## config.mk

```make
export PLATFORM = ihp-sg13g2
export DESIGN_NAME = cm0_rst_recv_seq_flat
export DESIGN_NICKNAME = d
export VERILOG_FILES = /design/src/rtl/cm0_rst_recv_seq_if.sv /design/src/rtl/cm0_rst_recv_seq.sv /design/src/flat_wrapper.sv
export SDC_FILE = /design/constraint.sdc
export NUM_CORES = 1
export LEC_CHECK = 0
export BUFFER_PORTS_ARGS = -buffer_cell sg13g2_buf_4
export CORE_AREA = 24 24 87 90
export DETAILED_ROUTE_END_ITERATION = 7
export DIE_AREA = 0 0 111 114
export GPL_ROUTABILITY_DRIVEN = 1
export PLACE_DENSITY = 0.39
export SYNTH_ARGS = -nofsm -noshare
export SYNTH_HDL_FRONTEND = slang
export SYNTH_SLANG_ARGS = --single-unit
```

## constraint.sdc

```tcl
create_clock -name CLK -period 1.72 [get_ports CLK]
set_input_delay 0.172 -clock CLK [delete_from_list [all_inputs] [get_ports CLK]]
set_output_delay 0.172 -clock CLK [all_outputs]
set_load 0.02 [all_outputs]
```

## src/rtl/cm0_rst_recv_seq_if.sv

```systemverilog
// Reset request handshake between a sender domain and the receive-side sequencer.
// The master is the sender; the slave is cm0_rst_recv_seq.
interface cm0_rst_recv_seq_if;
  logic RSTREQIN;
  logic RSTOUT;
  logic RSTACK;
  logic RSTSYNC;

  modport master (output RSTREQIN, input RSTOUT, RSTACK, RSTSYNC);
  modport slave  (input RSTREQIN, output RSTOUT, RSTACK, RSTSYNC);
endinterface

```

## src/rtl/cm0_rst_recv_seq.sv

```systemverilog
// Receive-side reset sequencer: synchronises RSTREQIN, then drives a glitch-free
// downstream reset with minimum hold, four-phase acknowledge and release delay.
//
// state      | meaning
// -----------+---------------------------------------------------------------
// ST_IDLE    | no reset; RSTOUT=0 RSTACK=0; wait for synchronised request
// ST_ASSERT  | RSTOUT=1; hold for HOLD_CYCLES regardless of request level
// ST_WAITREL | RSTOUT=1 RSTACK=1; wait for sender to drop its request
// ST_RELEASE | RSTOUT=1; RELEASE_CYCLES delay, re-request returns to ST_ASSERT
module cm0_rst_recv_seq #(
  parameter int SYNC_STAGES    = 2,
  parameter int HOLD_CYCLES    = 16,
  parameter int RELEASE_CYCLES = 4
) (
  input logic              CLK,
  input logic              RST,
  cm0_rst_recv_seq_if.slave rif
);

  localparam int CNT_MAX = (HOLD_CYCLES > RELEASE_CYCLES) ? HOLD_CYCLES : RELEASE_CYCLES;
  localparam int CW      = $clog2(CNT_MAX + 1);

  localparam logic [CW-1:0] HOLD_TC = CW'(HOLD_CYCLES - 1);
  localparam logic [CW-1:0] REL_TC  = CW'(RELEASE_CYCLES - 1);
  localparam logic [CW-1:0] CNT_SAT = CW'(CNT_MAX);

  typedef enum logic [1:0] {
    ST_IDLE    = 2'd0,
    ST_ASSERT  = 2'd1,
    ST_WAITREL = 2'd2,
    ST_RELEASE = 2'd3
  } state_t;

  logic [SYNC_STAGES-1:0] sync_q;
  logic                   sreq;
  state_t                 state;
  logic [CW-1:0]          cnt;
  logic                   rstout_q;
  logic                   rstack_q;

  // Plain flop chain, nothing between stages, so metastability has a full cycle per stage.
  always_ff @(posedge CLK) begin
    if (RST) begin
      sync_q <= '0;
    end else begin
      sync_q <= {sync_q[SYNC_STAGES-2:0], rif.RSTREQIN};
    end
  end

  assign sreq = sync_q[SYNC_STAGES-1];

  always_ff @(posedge CLK) begin
    if (RST) begin
      state    <= ST_ASSERT;
      cnt      <= '0;
      rstout_q <= 1'b1;
      rstack_q <= 1'b0;
    end else begin
      if (cnt != CNT_SAT) begin
        cnt <= cnt + 1'b1;
      end
      case (state)
        ST_IDLE: begin
          if (sreq) begin
            state    <= ST_ASSERT;
            cnt      <= '0;
            rstout_q <= 1'b1;
            rstack_q <= 1'b0;
          end
        end
        ST_ASSERT: begin
          if (cnt == HOLD_TC) begin
            state    <= ST_WAITREL;
            cnt      <= '0;
            rstack_q <= 1'b1;
          end
        end
        ST_WAITREL: begin
          if (!sreq) begin
            state    <= ST_RELEASE;
            cnt      <= '0;
            rstack_q <= 1'b0;
          end
        end
        ST_RELEASE: begin
          // A fresh request wins over the release terminal count so RSTOUT never dips.
          if (sreq) begin
            state <= ST_ASSERT;
            cnt   <= '0;
          end else if (cnt == REL_TC) begin
            state    <= ST_IDLE;
            cnt      <= '0;
            rstout_q <= 1'b0;
          end
        end
        default: begin
          state    <= ST_ASSERT;
          cnt      <= '0;
          rstout_q <= 1'b1;
          rstack_q <= 1'b0;
        end
      endcase
    end
  end

  assign rif.RSTOUT  = rstout_q;
  assign rif.RSTACK  = rstack_q;
  assign rif.RSTSYNC = sreq;

endmodule

```

## src/flat_wrapper.sv

```systemverilog
// flat-port wrapper written by rule: the top's interface ports become plain ports
module cm0_rst_recv_seq_flat 
#(
  parameter int SYNC_STAGES    = 2,
  parameter int HOLD_CYCLES    = 16,
  parameter int RELEASE_CYCLES = 4
)
  (CLK, RST, rif_RSTREQIN, rif_RSTOUT, rif_RSTACK, rif_RSTSYNC);
  cm0_rst_recv_seq_if rif_i ();
  input logic CLK;
  input logic RST;
  input wire logic [$bits(rif_i.RSTREQIN)-1:0] rif_RSTREQIN;
  output wire logic [$bits(rif_i.RSTOUT)-1:0] rif_RSTOUT;
  output wire logic [$bits(rif_i.RSTACK)-1:0] rif_RSTACK;
  output wire logic [$bits(rif_i.RSTSYNC)-1:0] rif_RSTSYNC;
  assign rif_i.RSTREQIN = rif_RSTREQIN;
  assign rif_RSTOUT = rif_i.RSTOUT;
  assign rif_RSTACK = rif_i.RSTACK;
  assign rif_RSTSYNC = rif_i.RSTSYNC;
  cm0_rst_recv_seq #(.SYNC_STAGES(SYNC_STAGES), .HOLD_CYCLES(HOLD_CYCLES), .RELEASE_CYCLES(RELEASE_CYCLES)) u_core (.CLK(CLK), .RST(RST), .rif(rif_i));
endmodule
```

* Word-level counts from Yosys, hierarchy flattened
Cells that the tools add are included.
** Word-level totals
- Flip-flop bits (word level) :: 11
- Bits of input ports :: 3
** Cells by class
- Add/sub/neg operators :: 1
- Equal/unequal tests :: 12
- Muxes and demuxes :: 21
- Reduce and logical (&&, ||, !) cells :: 6
** Operators with widths (number)
- $mux 5 :: 6
- $pmux 5 s4 :: 1
- $reduce_and 4->1 :: 3
- $mux 2 :: 5
- $pmux 2 s4 :: 1
- $mux 1 :: 6
- $ne 2x1->1 const B :: 3
- $add 5x1->5 const B :: 1
- $eq 5x2->1 const B :: 1
- $eq 5x4->1 const B :: 1
- $ne 5x5->1 const B :: 1
- $eq 2x2->1 const B :: 2
- $ne 2x2->1 const B :: 2
- $ne 3x1->1 const B :: 1
- $pmux 1 s3 :: 1
- $reduce_bool 3->1 :: 1
- $eq 2x1->1 const B :: 1
- $logic_not 2->1 :: 1
- $pmux 1 s2 :: 1
- $reduce_bool 2->1 :: 1

* Depth between registers and ports, before layout
Gate-level depths: netlist of run 1.
- Word-level depth :: 5
- Depth in mapped cells :: 4
- Depth with buffers taken out :: 4

* Least setup slack after synthesis of run 1
Ideal clock, no wire load.
- Path type :: register -> register
- From :: reg u_core.sync_q[1]
- To :: reg u_core.cnt[0]
- Setup time :: 130 ps
- Arrival time :: 666 ps
- Required time :: 1590 ps
- Path slack :: 924 ps
- Cell stages (with the launch flop) :: 5
- Path buffers :: 0
- Path through :: dfrbpq_1 > xor2_1 > a21oi_1 > nand2_1 > nor3_1
** Between the ends
- Cells in the longest elaborated chain, start to end :: 2
- Elaborated cells between the ends (all ways) :: 4
- Those cells by class :: mux: 4
** RTL lines
- from (decl) :: line cm0_rst_recv_seq.sv:34 : logic [SYNC_STAGES-1:0] sync_q;
- from (signal assigned) :: line cm0_rst_recv_seq.sv:46 : sync_q <= {sync_q[SYNC_STAGES-2:0], rif.RSTREQIN};
- $mux 5 (on tied branches) :: line cm0_rst_recv_seq.sv:87, cm0_rst_recv_seq.sv:64, cm0_rst_recv_seq.sv:79
- $pmux 5 s4 (*) :: line cm0_rst_recv_seq.sv:62 : case (state)
- to (signal assigned) :: line cm0_rst_recv_seq.sv:60 : cnt <= cnt + 1'b1;
- to (decl) :: line cm0_rst_recv_seq.sv:37 : logic [CW-1:0] cnt;
Mark *: on every way between the ends. The rest lies on a longest branch, timed or not.
A chain may end at the register's enable or synchronous reset.

* Worst setup path in the final report of run 1
- From :: reg u_core.cnt[2]
- To :: reg u_core.rstout_q, in the netlist u_core.rif.RSTOUT
** Between the ends
- Cells in the longest elaborated chain, start to end :: 3
** RTL lines
- $eq 5x2->1 :: line cm0_rst_recv_seq.sv:90 : end else if (cnt == REL_TC) begin
- $ne 2x1->1 (no source line)
- $reduce_and 4->1 (no source line)
- to (signal assigned) :: line cm0_rst_recv_seq.sv:67 : rstout_q <= 1'b1;
- to (signal assigned) :: line cm0_rst_recv_seq.sv:93 : rstout_q <= 1'b0;
- to (signal assigned) :: line cm0_rst_recv_seq.sv:99 : rstout_q <= 1'b1;
- to (decl) :: line cm0_rst_recv_seq.sv:38 : logic rstout_q;
Every way passes these cells.

==> metrics.md, run 1 <==
| Metric | Value |
|---|---|
| TritonRoute pass-1 iters | `4` |
| Vias | `378` |
| Worst R2R Path Depth | `4` |
| Antenna Cells | `0` |
| CP Max Fanout | `5` |
| Clock power share | `0.199` |
| Post-synthesis sequential area ratio | `0.561` |
| Worst-path clk slew | `0.07 ns` |
| Synthesis-to-layout area growth | `18.5%` |
| CP cell instances | `nor3_2 > nand4_1 > a221oi_1 > inv_1` |
| Drt wl/cell | `19.2 um` |
| Hold Crit Class | `in -> reg` |
| Global-route wire length before repair | `2.43 mm` |
| Final nets | `78` |
| Part of the power in registers | `0.760` |
| Initial core utilization | `0.252` |
| Post-Synthesis Cells | `55` |
| Initial antenna violation count | `0` |
| Setup Buffers After CTS | `0` |
| Fillers | `271` |
| Clock root buffer | `buf_2` |
| TritonCTS clock tree | `built` |
| Final cell count without fillers | `74` |
| Final Setup Violations | `0` |
| Cell taking the most area after synthesis | `dfrbpq_1` |
| Fin. max-slew vios | `0` |
| Slowest CP cell | `dfrbpq_1` |
| Largest net degree at the start of global routing | `8` |
| Fin crit period | `0.880 ns` |
| Total congestion overflow | `0` |
| Share of cells above drive strength 1 | `0.135` |
| Setup TNS | `0 ns` |
| Slew Limit Headroom | `0.934` |
| Power consumption | `0.000461 W` |
| DRT iter0 DRCs | `37` |
| Detail Route Antenna Nets | `0` |
| Synthesized cell area | `960 sq um` |
| Top post-synthesis cells by area | `dfrbpq_1, xnor2_1, a21oi_1` |
| Period Utilization, post-route | `0.512` |
| Resized Gates After CTS | `0` |
| Max incr delay on CP | `0.24 ns` |
| Yosys warns | `1` |
| Reported net switching power | `0.0000700 W` |
| Skew final | `0.000496 ns` |
| Yosys reg bits | `11` |
| Synth cell count leaders | `dfrbpq_1, inv_1, nand2_1, a21oi_1` |
| F_max | `1.14 GHz` |
| Power per Cell Area | `405 mW/mm^2` |
| Min-Delay Path Depth | `2` |
| Placed Instances | `70` |
| H-tree depth | `1` |
| Die extent in x | `111 um` |
| IO buf count | `5` |
| Worst Path Required | `1.78 ns` |
| Worst Max-Slew Pin Slew | `0.166 ns` |
| CP top delay family | `simple AND/OR/NAND/NOR gates` |
| # hold bufs at CTS | `0` |
| Cell count along the critical path | `4` |
| Avg Cell Area, Syn | `17.5 sq um` |
| Clock latency on the worst-skew pair | `0.16 ns` |
| Synth Flop Type | `dfrbpq_1` |
| Most frequent cell after synthesis | `dfrbpq_1` |
| Status | `finished, final reports clean` |
| Worst Path Buf+Inv | `1` |
| Max-cap viol count | `0` |
| I/O Pins | `6` |
| Via density per instance | `5.11` |
| Layout Utilization | `0.299` |
| Core Box Area | `0.00380 sq mm` |
| Leak Pwr | `168 nW` |
| Largest vdd supply drop | `2.44 mV` |
| DR DRC count | `0` |
| Die height | `114 um` |
| Clock Tree Buf Depth | `2` |
| Site Rows | `16` |
| Pint | `0.000391 W` |
| Die area | `0.0127 sq mm` |
| RSZ-0062 raised after global routing | `no` |
| Top cell type's share of synthesized area | `0.561` |
| Switching share of power | `0.152` |
| Clock sink count | `11` |
| Max-fanout violation count | `0` |
| Number of buffers created by CTS | `3` |
| Total track usage | `0.0184` |
| CP Class | `reg -> reg` |
| Vias in the first global route | `403` |
| RD Place Congestion | `0.479` |
| Element type at the critical path end | `flip-flop` |
| Post-Route WL | `1.42 mm` |
| Fin. Hold Viols | `0` |
| Critical Path Start Type | `flip-flop` |
| Worst path arrival time | `0.94 ns` |
| Tap Cells | `0` |
| Synth cell types | `21` |
| Logic gate share of total power | `0.041` |
[per-layer routing]
layer   up-vias  track usage  wire length [um]
Metal2      158       0.0432               734
Metal1      218            -                 -
Metal3        2       0.0318               665
Metal5        -            0                 0
Metal4        0            0                20
[final timing paths]
path / startpoint / endpoint / slack [ns]
max: u_core.cnt[2]$_SDFF_PP0_ / u_core.rif.RSTOUT$_SDFFE_PP1P_ / 0.84
min: rif_RSTREQIN / u_core.sync_q[0]$_SDFF_PP0_ / 0.15
max reg2reg: u_core.cnt[2]$_SDFF_PP0_ / u_core.rif.RSTOUT$_SDFFE_PP1P_ / 0.84
min reg2reg: u_core.sync_q[0]$_SDFF_PP0_ / u_core.sync_q[1]$_SDFF_PP0_ / 0.27
[registers in the layout (all words and copies together), names as in the netlist]
register	flops
u_core.state	2
u_core.rif.RSTACK	1
u_core.sync_q	2
u_core.rif.RSTOUT	1
u_core.cnt	5
[area by class of cell]
type	instances	area [sq um]	area share
Clock inverter	1	5.44	0.00478
Timing Repair Buffer	5	72.6	0.0638
Tie cell	11	79.8	0.0702
Inverter	6	32.7	0.0287
Clock buffer	3	27.2	0.0239
Multi-Input combinational cell	37	381	0.335
Sequential cell	11	539	0.474
[layout by cell type (no fill, tap or decap), drive strengths merged, types with 3 or more instances in the layout]
cell type / n
dfrbpq: 11
tiehi: 11
buf: 8
inv: 7
nand2: 5
a21oi: 4
xnor2: 3
nor2: 3
nor2b: 3
nor3: 3
and2: 3
[logic make-up (layout without fill, tap and decap cells)]
logic type,after synthesis,count (layout),share of synthesized area
buf+inv,6,15,0.0340
compound gates,8,8,0.0851
other cells,1,11,0.00756
flops,11,11,0.561
simple gates,24,24,0.236
xor+xnor,5,5,0.0756
[power by group through the flow]
stage,Sequential (W),Clock [W],Combinational (W)
finish,0.000350,0.0000917,0.0000191
global route,0.000350,0.000109,0.0000224
CTS,0.000350,0.0000967,0.0000192
detailed placement,0.000357,0,0.0000190
global placement,0.000357,0,0.0000190
floorplan,0.000356,0,0.0000122
[stage by stage]
step | hold WS, ns | instance area, sq um | worst slack [ns]
floorplan | 0.225 | 1030 | 0.924
CTS | 0.139 | 1140 | 0.817
global placement | 0.260 | 1100 | 0.818
detailed placement | 0.256 | 1100 | 0.840
finish | 0.148 | 1140 | 0.840
global route | 0.132 | 1140 | 0.740
(Power assumes the default switching activity.)
==> run 2: changes to the inputs <==
--- a/config.mk
+++ b/config.mk
@@ -5,12 +5,13 @@
 export SDC_FILE = /design/constraint.sdc
 export NUM_CORES = 1
 export LEC_CHECK = 0
+export ABC_AREA = 1
 export BUFFER_PORTS_ARGS = -buffer_cell sg13g2_buf_4
 export CORE_AREA = 24 24 87 90
 export DETAILED_ROUTE_END_ITERATION = 7
 export DIE_AREA = 0 0 111 114
 export GPL_ROUTABILITY_DRIVEN = 1
-export PLACE_DENSITY = 0.39
+export PLACE_DENSITY = 0.42
 export SYNTH_ARGS = -nofsm -noshare
 export SYNTH_HDL_FRONTEND = slang
 export SYNTH_SLANG_ARGS = --single-unit
==> constraint.sdc (replaced) <==
create_clock -name CLK -period 0.9 [get_ports CLK]
set_input_delay 0.09 -clock CLK [delete_from_list [all_inputs] [get_ports CLK]]
set_output_delay 0.09 -clock CLK [all_outputs]
set_load 0.02 [all_outputs]
==> run 2 against run 1 <==
  * Non-clock buffer count up 16
  * Maximum frequency up 1.2%
  * Total power rose to 3.1 times the previous value
  * Critical path type unchanged
  * Sequential power up 120%
  * Critical endpoint is now u_core.state[1]$_SDFFE_PP0P_
  * Design area up 24%
  * Sequential cell count unchanged
  * Critical path depth up 3
  * Count of clock-buffer cells in the layout unchanged
==> metrics.md, run 2 <==
| Metric | Value |
|---|---|
| Clock Tree Buf Depth | `2 (unchanged)` |
| Element type at the critical path end | `flip-flop` |
| TritonRoute pass-1 iters | `3 (-1)` |
| Period Utilization, post-route | `0.966 (+0.454)` |
| Site Rows | `16 (unchanged)` |
| Vias in the first global route | `525 (+30%)` |
| Fin area | `0.00141 sq mm (+24%)` |
| TritonCTS clock tree | `built` |
| Total track usage | `0.0217 (+0.00329)` |
| Clock sink count | `11 (unchanged)` |
| Max-fanout violation count | `0 (unchanged)` |
| Clock root buffer | `buf_2` |
| Final Setup Violations | `0 (unchanged)` |
| Tap Cells | `0 (unchanged)` |
| Synth cell count leaders | `nand2_1, dfrbpq_1, inv_1, nor2_1, nand2_2` |
| Largest registers | `u_core.cnt (5), u_core.state (2), u_core.sync_q (2)` |
| Avg Cell Area, Syn | `14.1 sq um (-19%)` |
| Max-cap viol count | `0 (unchanged)` |
| Share of cells above drive strength 1 | `0.297 (+0.162)` |
| Initial antenna violation count | `0 (unchanged)` |
| Die extent in x | `111 um (unchanged)` |
| CP Max Fanout | `4 (-1)` |
| Worst Path Required | `0.96 ns (-0.82 ns)` |
| Core Box Area | `0.00380 sq mm (unchanged)` |
| Power consumption | `0.00145 W (+210%)` |
| Initial core utilization | `0.282 (+0.0296)` |
| Post-synthesis sequential area ratio | `0.503 (-0.0589)` |
| Largest vdd supply drop | `3.75 mV (+54%)` |
| Fin. Hold Viols | `0 (unchanged)` |
| Cell taking the most area after synthesis | `dfrbpq_1` |
| Number of buffers created by CTS | `3 (unchanged)` |
| Largest register by flop count | `u_core.cnt` |
| DR DRC count | `0 (unchanged)` |
| Detail Route Antenna Nets | `0 (unchanged)` |
| Total congestion overflow | `0 (unchanged)` |
| F_max | `1.15 GHz (+1.2%)` |
| Placed Instance Area | `0.00132 sq mm (+20%)` |
| Yosys reg bits | `11 (unchanged)` |
| Synthesized cell area | `0.00107 sq mm (+12%)` |
| Clock latency on the worst-skew pair | `0.17 ns (about the same)` |
| Most frequent cell after synthesis | `nand2_1` |
| Largest net degree at the start of global routing | `7 (-1)` |
| RSZ-0062 raised after global routing | `yes` |
| Slew Limit Headroom | `0.944 (+0.0106)` |
| Max reg flops | `5 (unchanged)` |
| H-tree depth | `1 (unchanged)` |
| Top post-synthesis cells by area | `dfrbpq_1, nand2_1, nor2_1` |
| Die area | `0.0127 sq mm (unchanged)` |
| Simple logic cell fraction of the synthesized area | `0.355 (+0.119)` |
| Fin. max-slew vios | `0 (unchanged)` |
| Drt wl/cell | `16.2 um (-16%)` |
| Vias | `528 (+40%)` |
| Commonest non-fill, non-tap cell in the layout | `buf_1` |
| I/O Pins | `6 (unchanged)` |
| R2r setup slk | `0.03 ns (-0.81 ns)` |
| Worst path arrival time | `0.93 ns (about the same)` |
| Die height | `114 um (unchanged)` |
| Antenna Cells | `0 (unchanged)` |
| Synth cell types | `17 (-19%)` |
| Post-Synthesis Cells | `76 (+38%)` |
| IO buf count | `5 (unchanged)` |
| Post-synthesis compound-gate area fraction | `0.0592 (-0.0258)` |
| Final nets | `115 (+47%)` |
| Top cell type's share of synthesized area | `0.503 (-0.0589)` |
| Mux cell area share after synthesis | `0 (unchanged)` |
| Global-route wire length before repair | `2.90 mm (+19%)` |
| Synthesis-to-layout area growth | `31.8%` |
| Detailed placement HPWL | `1.40 mm` |
| Fin crit period | `0.869 ns (-0.0105 ns)` |
| Worst Max-Slew Pin Slew | `0.140 ns (-0.0266 ns)` |
| Leak Pwr | `152 nW (-9.1%)` |
| Largest family of logic cells by synthesized area | `simple AND/OR/NAND/NOR gates` |
| Post-Route WL | `1.80 mm (+27%)` |
| Worst-path clk slew | `0.07 ns (about the same)` |
| DRT iter0 DRCs | `30 (-19%)` |
| Setup TNS | `0 ns (unchanged)` |
| Commonest cells after routing, fill and taps aside | `buf_1, nand2_1, tiehi` |
| Yosys warns | `1 (unchanged)` |
| RD Place Congestion | `0.469 (-2.0%)` |
| CP Class | `reg -> reg` |
| Synth Flop Type | `dfrbpq_1` |
| Hold Crit Class | `in -> reg` |
| Post-synthesis xor/xnor area fraction | `0.0135 (-0.0621)` |
| Critical Path Start Type | `flip-flop` |
| Status | `finished, final reports clean` |
| Via density per instance | `4.76 (-6.9%)` |
| Skew final | `0.000704 ns (+0.000208 ns)` |
| Power per Cell Area | `1020 mW/mm^2 (+150%)` |
## run 2: cell count changes in the layout (fill, tap and decap cells not counted), moves of 3 or more
cell,before,now
inv_2,0,4
buf_1,0,15
nand2_1,5,12
nand3_1,0,3
nand2_2,0,7
dfrbpq_1,11,5
dfrbpq_2,0,6
nor2_1,3,8
## run 2: worst max-delay path, cell delays in order, from the launching register on
cell and delay [ns]:
dfrbpq_2 0.21, nand2_2 0.08, nor3_2 0.10, nand3_1 0.11, nand2_2 0.07, nand2_2 0.07
nand2_2 0.03, nor2b_2 0.09
## run 2: kinds of logic after synthesis
family,Yosys count
xor+xnor,1
flops,11
compound gates,7
simple gates,44
buf+inv,12
other cells,1
## run 2: layout make-up
cell class                      count  area (sq um)
Tie cell                           11          79.8
Inverter                           12          72.6
Clock buffer                        3          27.2
Sequential cell                    11           550
Clock inverter                      1          5.44
Timing Repair Buffer               21           191
Multi-Input combinational cell     52           488
Fill cell                         264          2390
## run 2: layer usage
metal / track usage / up-vias / wire length (um)
Metal5: 0 / - / 0
Metal4: 0 / 0 / 62
Metal3: 0.0358 / 9 / 780
Metal2: 0.0532 / 216 / 955
Metal1: - / 303 / -
## run 2: through the flow
| step | hold slack, ns | instances | utilization | setup WS (ns) |
|---|---|---|---|---|
| 2_1_floorplan | 0.143 | 86 | - | 0.0753 |
| 3_3_place_gp | 0.242 | 105 | 0.347 | -0.0111 |
| 3_5_place_dp | 0.243 | 105 | 0.347 | 0.0222 |
| 4_1_cts | 0.0449 | 109 | 0.356 | 0.00185 |
| 5_1_grt | 0.0386 | 111 | 0.372 | -0.0991 |
| 6_report | 0.0588 | 111 | 0.372 | 0.0307 |
## run 2: repair_timing
| item | CTS | global route |
|---|---|---|
| resized for setup | 1 | 14 |
| endpoints found under the setup margin | 2 | 8 |
| pin swaps | 0 | 3 |
| setup buffers | 0 | 2 |
| hold buffers | 0 | 0 |
## run 2: path summary, 6_finish.rpt
check | start | end | cells past startpoint
setup / recovery | u_core.cnt[1]$_SDFF_PP0_ | u_core.state[1]$_SDFFE_PP0P_ | 7
hold / removal | RST | u_core.sync_q[1]$_SDFF_PP0_ | 2
setup reg to reg | u_core.cnt[1]$_SDFF_PP0_ | u_core.state[1]$_SDFFE_PP0P_ | 7
hold reg to reg | u_core.sync_q[0]$_SDFF_PP0_ | u_core.sync_q[1]$_SDFF_PP0_ | 1
## run 2: power breakdown
| group | total, W | switching [W] | internal (W) |
|---|---|---|---|
| registers | 0.000780 | 0.0000328 | 0.000747 |
| logic | 0.000485 | 0.000275 | 0.000209 |
| clock network | 0.000183 | 0.000112 | 0.0000703 |
==> run 3: changes to the inputs <==
--- a/config.mk
+++ b/config.mk
@@ -11,7 +11,7 @@
 export DETAILED_ROUTE_END_ITERATION = 7
 export DIE_AREA = 0 0 111 114
 export GPL_ROUTABILITY_DRIVEN = 1
-export PLACE_DENSITY = 0.42
+export PLACE_DENSITY = 0.48
 export SYNTH_ARGS = -nofsm -noshare
 export SYNTH_HDL_FRONTEND = slang
 export SYNTH_SLANG_ARGS = --single-unit
==> run 3 against run 2 <==
  * Register-to-register slack better by 0.02 ns
  * Critical path type unchanged
  * Utilization is 0.72 points lower
  * Combinational power is 2% lower
  * Sequential share of layout area is 0.76 points higher
  * Clock power is 4% lower
  * Routed wire length is 7.7% lower
==> metrics.md, run 3 (synthesis gave the netlist of run 2 again) <==
| Metric | Value |
|---|---|
| Status | `finished, final reports clean` |
| TritonRoute pass-1 iters | `2 (-1)` |
| Worst path arrival time | `0.90 ns (-0.03 ns)` |
| Initial antenna violation count | `0 (unchanged)` |
| Setup ws final | `0.0546 ns (+0.0239 ns)` |
| Total congestion overflow | `0 (unchanged)` |
| Leak Pwr | `153 nW (+0.74%)` |
| Vias in the first global route | `513 (-2.3%)` |
| Share of cells above drive strength 1 | `0.275 (-0.0221)` |
| Worst Path Required | `0.96 ns (about the same)` |
| F_max | `1.18 GHz (+2.8%)` |
| Part of the power in registers | `0.546 (+0.007)` |
| IO buf count | `5 (unchanged)` |
| Die area | `0.0127 sq mm (unchanged)` |
| I/O Pins | `6 (unchanged)` |
| Element type at the critical path end | `flip-flop` |
| Slew Limit Headroom | `0.948 (+0.00359)` |
| RSZ-0062 raised after global routing | `yes` |
| Clock latency on the worst-skew pair | `0.17 ns (about the same)` |
| CP Max Fanout | `3 (-1)` |
| Fin. Hold Viols | `0 (unchanged)` |
| Skew final | `0.00267 ns (+0.00197 ns)` |
| Max-cap viol count | `0 (unchanged)` |
| Number of buffers created by CTS | `3 (unchanged)` |
| Vias | `508 (-3.8%)` |
| CP Class | `reg -> reg` |
| Pint | `0.00102 W (-0.29%)` |
| TritonCTS clock tree | `built` |
| Final Setup Violations | `0 (unchanged)` |
| Initial core utilization | `0.282 (unchanged)` |
| Site Rows | `16 (unchanged)` |
| Period Utilization, post-route | `0.939 (-0.0266)` |
| Clock sink count | `11 (unchanged)` |
| Worst Path Buf+Inv | `0 (unchanged)` |
| CP cell instances | `nand2_2 > nor2b_1 > nand2_1 > nand2_1 > nand2_2 > nand2_2 > nand2_2 > nand2_2 > nor2b_2` |
| Global-route wire length before repair | `2.72 mm (-6.2%)` |
| Post-Place Worst Slack | `0.0289 ns (+0.00664 ns)` |
| Largest vdd supply drop | `5.49 mV (+46%)` |
| Core Box Area | `0.00380 sq mm (unchanged)` |
| Die extent in x | `111 um (unchanged)` |
| Detail Route Antenna Nets | `0 (unchanged)` |
| Worst Max-Slew Pin Slew | `0.131 ns (-0.00901 ns)` |
| Placed Instance Area | `0.00130 sq mm (-1.8%)` |
| Max reg flops | `5 (unchanged)` |
| Clock root buffer | `buf_2` |
| Fin crit period | `0.845 ns (-0.0239 ns)` |
| Fin. max-slew vios | `0 (unchanged)` |
| Drt wl/cell | `15.2 um (-6.0%)` |
| Power per Cell Area | `1030 mW/mm^2 (+0.84%)` |
| Fin area | `0.00139 sq mm (-1.9%)` |
| DRT iter0 DRCs | `49 (+63%)` |
| Largest net degree at the start of global routing | `7 (unchanged)` |
| Switching share of power | `0.285 (-0.00582)` |
| H-tree depth | `1 (unchanged)` |
| Antenna Cells | `0 (unchanged)` |
| Detailed placement HPWL | `1.32 mm (-6.0%)` |
| Max-fanout violation count | `0 (unchanged)` |
| Post-Route WL | `1.66 mm (-7.7%)` |
| Largest registers | `u_core.cnt (5), u_core.state (2), u_core.sync_q (2)` |
| Worst-path clk slew | `0.07 ns (about the same)` |
| Final nets | `113 (-1.7%)` |
| Setup TNS | `0 ns (unchanged)` |
| Total track usage | `0.0206 (-0.00107)` |
| Clock power share | `0.123 (-0.003)` |
| Max incr delay on CP | `0.21 ns (about the same)` |
| Fillers | `261 (-1.1%)` |
| Via density per instance | `4.66 (-2.0%)` |
| Largest register by flop count | `u_core.cnt` |
| Logic gate share of total power | `0.331 (-0.004)` |
| Reported net switching power | `0.000407 W (-3.1%)` |
| Clock Tree Buf Depth | `2 (unchanged)` |
| RD Place Congestion | `0.458 (-2.4%)` |
| Most frequent cell on the critical path | `nand2_2` |
| Hold Crit Class | `in -> reg` |
| Critical Path Start Type | `flip-flop` |
| Slowest CP cell | `dfrbpq_2` |
| Commonest non-fill, non-tap cell in the layout | `buf_1` |
| Synthesis-to-layout area growth | `29.3%` |
| Die height | `114 um (unchanged)` |
| DR DRC count | `0 (unchanged)` |
| Commonest cells after routing, fill and taps aside | `buf_1, nand2_1, tiehi` |
| CP top delay family | `simple AND/OR/NAND/NOR gates` |
| Tap Cells | `0 (unchanged)` |
run 3: layout make-up:
cell class | instances | area [sq um] | share of cell area
timing repair buffer | 19 | 176 | 0.127
multi-input combinational | 52 | 477 | 0.344
inverter | 12 | 70.8 | 0.0510
sequential | 11 | 550 | 0.397
clock buffer | 3 | 27.2 | 0.0196
tie | 11 | 79.8 | 0.0576
clock inverter | 1 | 5.44 | 0.00393
run 3: metal layers:
layer   vias to the layer above  global-route usage  wire length, um  share of wire
Metal5                        -                   0                0              0
Metal1                      298                   -                -              -
Metal2                      206              0.0521              922           0.56
Metal3                        4              0.0330              721           0.43
Metal4                        0                   0               17          0.010
run 3: power by group through the flow:
stage | Clock, W | Combinational, W | Sequential, W
finish | 0.000175 | 0.000474 | 0.000782
global route | 0.000211 | 0.000521 | 0.000785
CTS | 0.000192 | 0.000437 | 0.000773
detailed placement | 0 | 0.000435 | 0.000783
global placement | 0 | 0.000440 | 0.000781
floorplan | 0 | 0.000321 | 0.000777
run 3: repair_timing:
item,in CTS,in global routing
gates resized for setup,1,12
setup endpoints to repair,1,8
setup buffers,0,3
endpoints found under the hold margin,0,0
hold buffers,0,0
run 3: final timing paths:
path / from / depth (start not counted) / slack [ns] / endpoint
setup / recovery: u_core.cnt[1]$_SDFF_PP0_ / 9 / 0.05 / u_core.state[1]$_SDFFE_PP0P_
hold / removal: RST / 2 / 0.06 / u_core.sync_q[0]$_SDFF_PP0_
setup reg to reg: u_core.cnt[1]$_SDFF_PP0_ / 9 / 0.05 / u_core.state[1]$_SDFFE_PP0P_
hold reg to reg: u_core.sync_q[0]$_SDFF_PP0_ / 1 / 0.27 / u_core.sync_q[1]$_SDFF_PP0_
run 3: through the flow:
| step | util | hold slack [ns] | instances | total power [W] |
|---|---|---|---|---|
| after floorplan | - | 0.143 | 86 | 0.00110 |
| after global placement | 0.341 | 0.242 | 102 | 0.00122 |
| after detailed placement | 0.341 | 0.242 | 102 | 0.00122 |
| after CTS | 0.350 | 0.0526 | 106 | 0.00140 |
| after global routing | 0.365 | 0.0456 | 109 | 0.00152 |
| final | 0.365 | 0.0641 | 109 | 0.00143 |
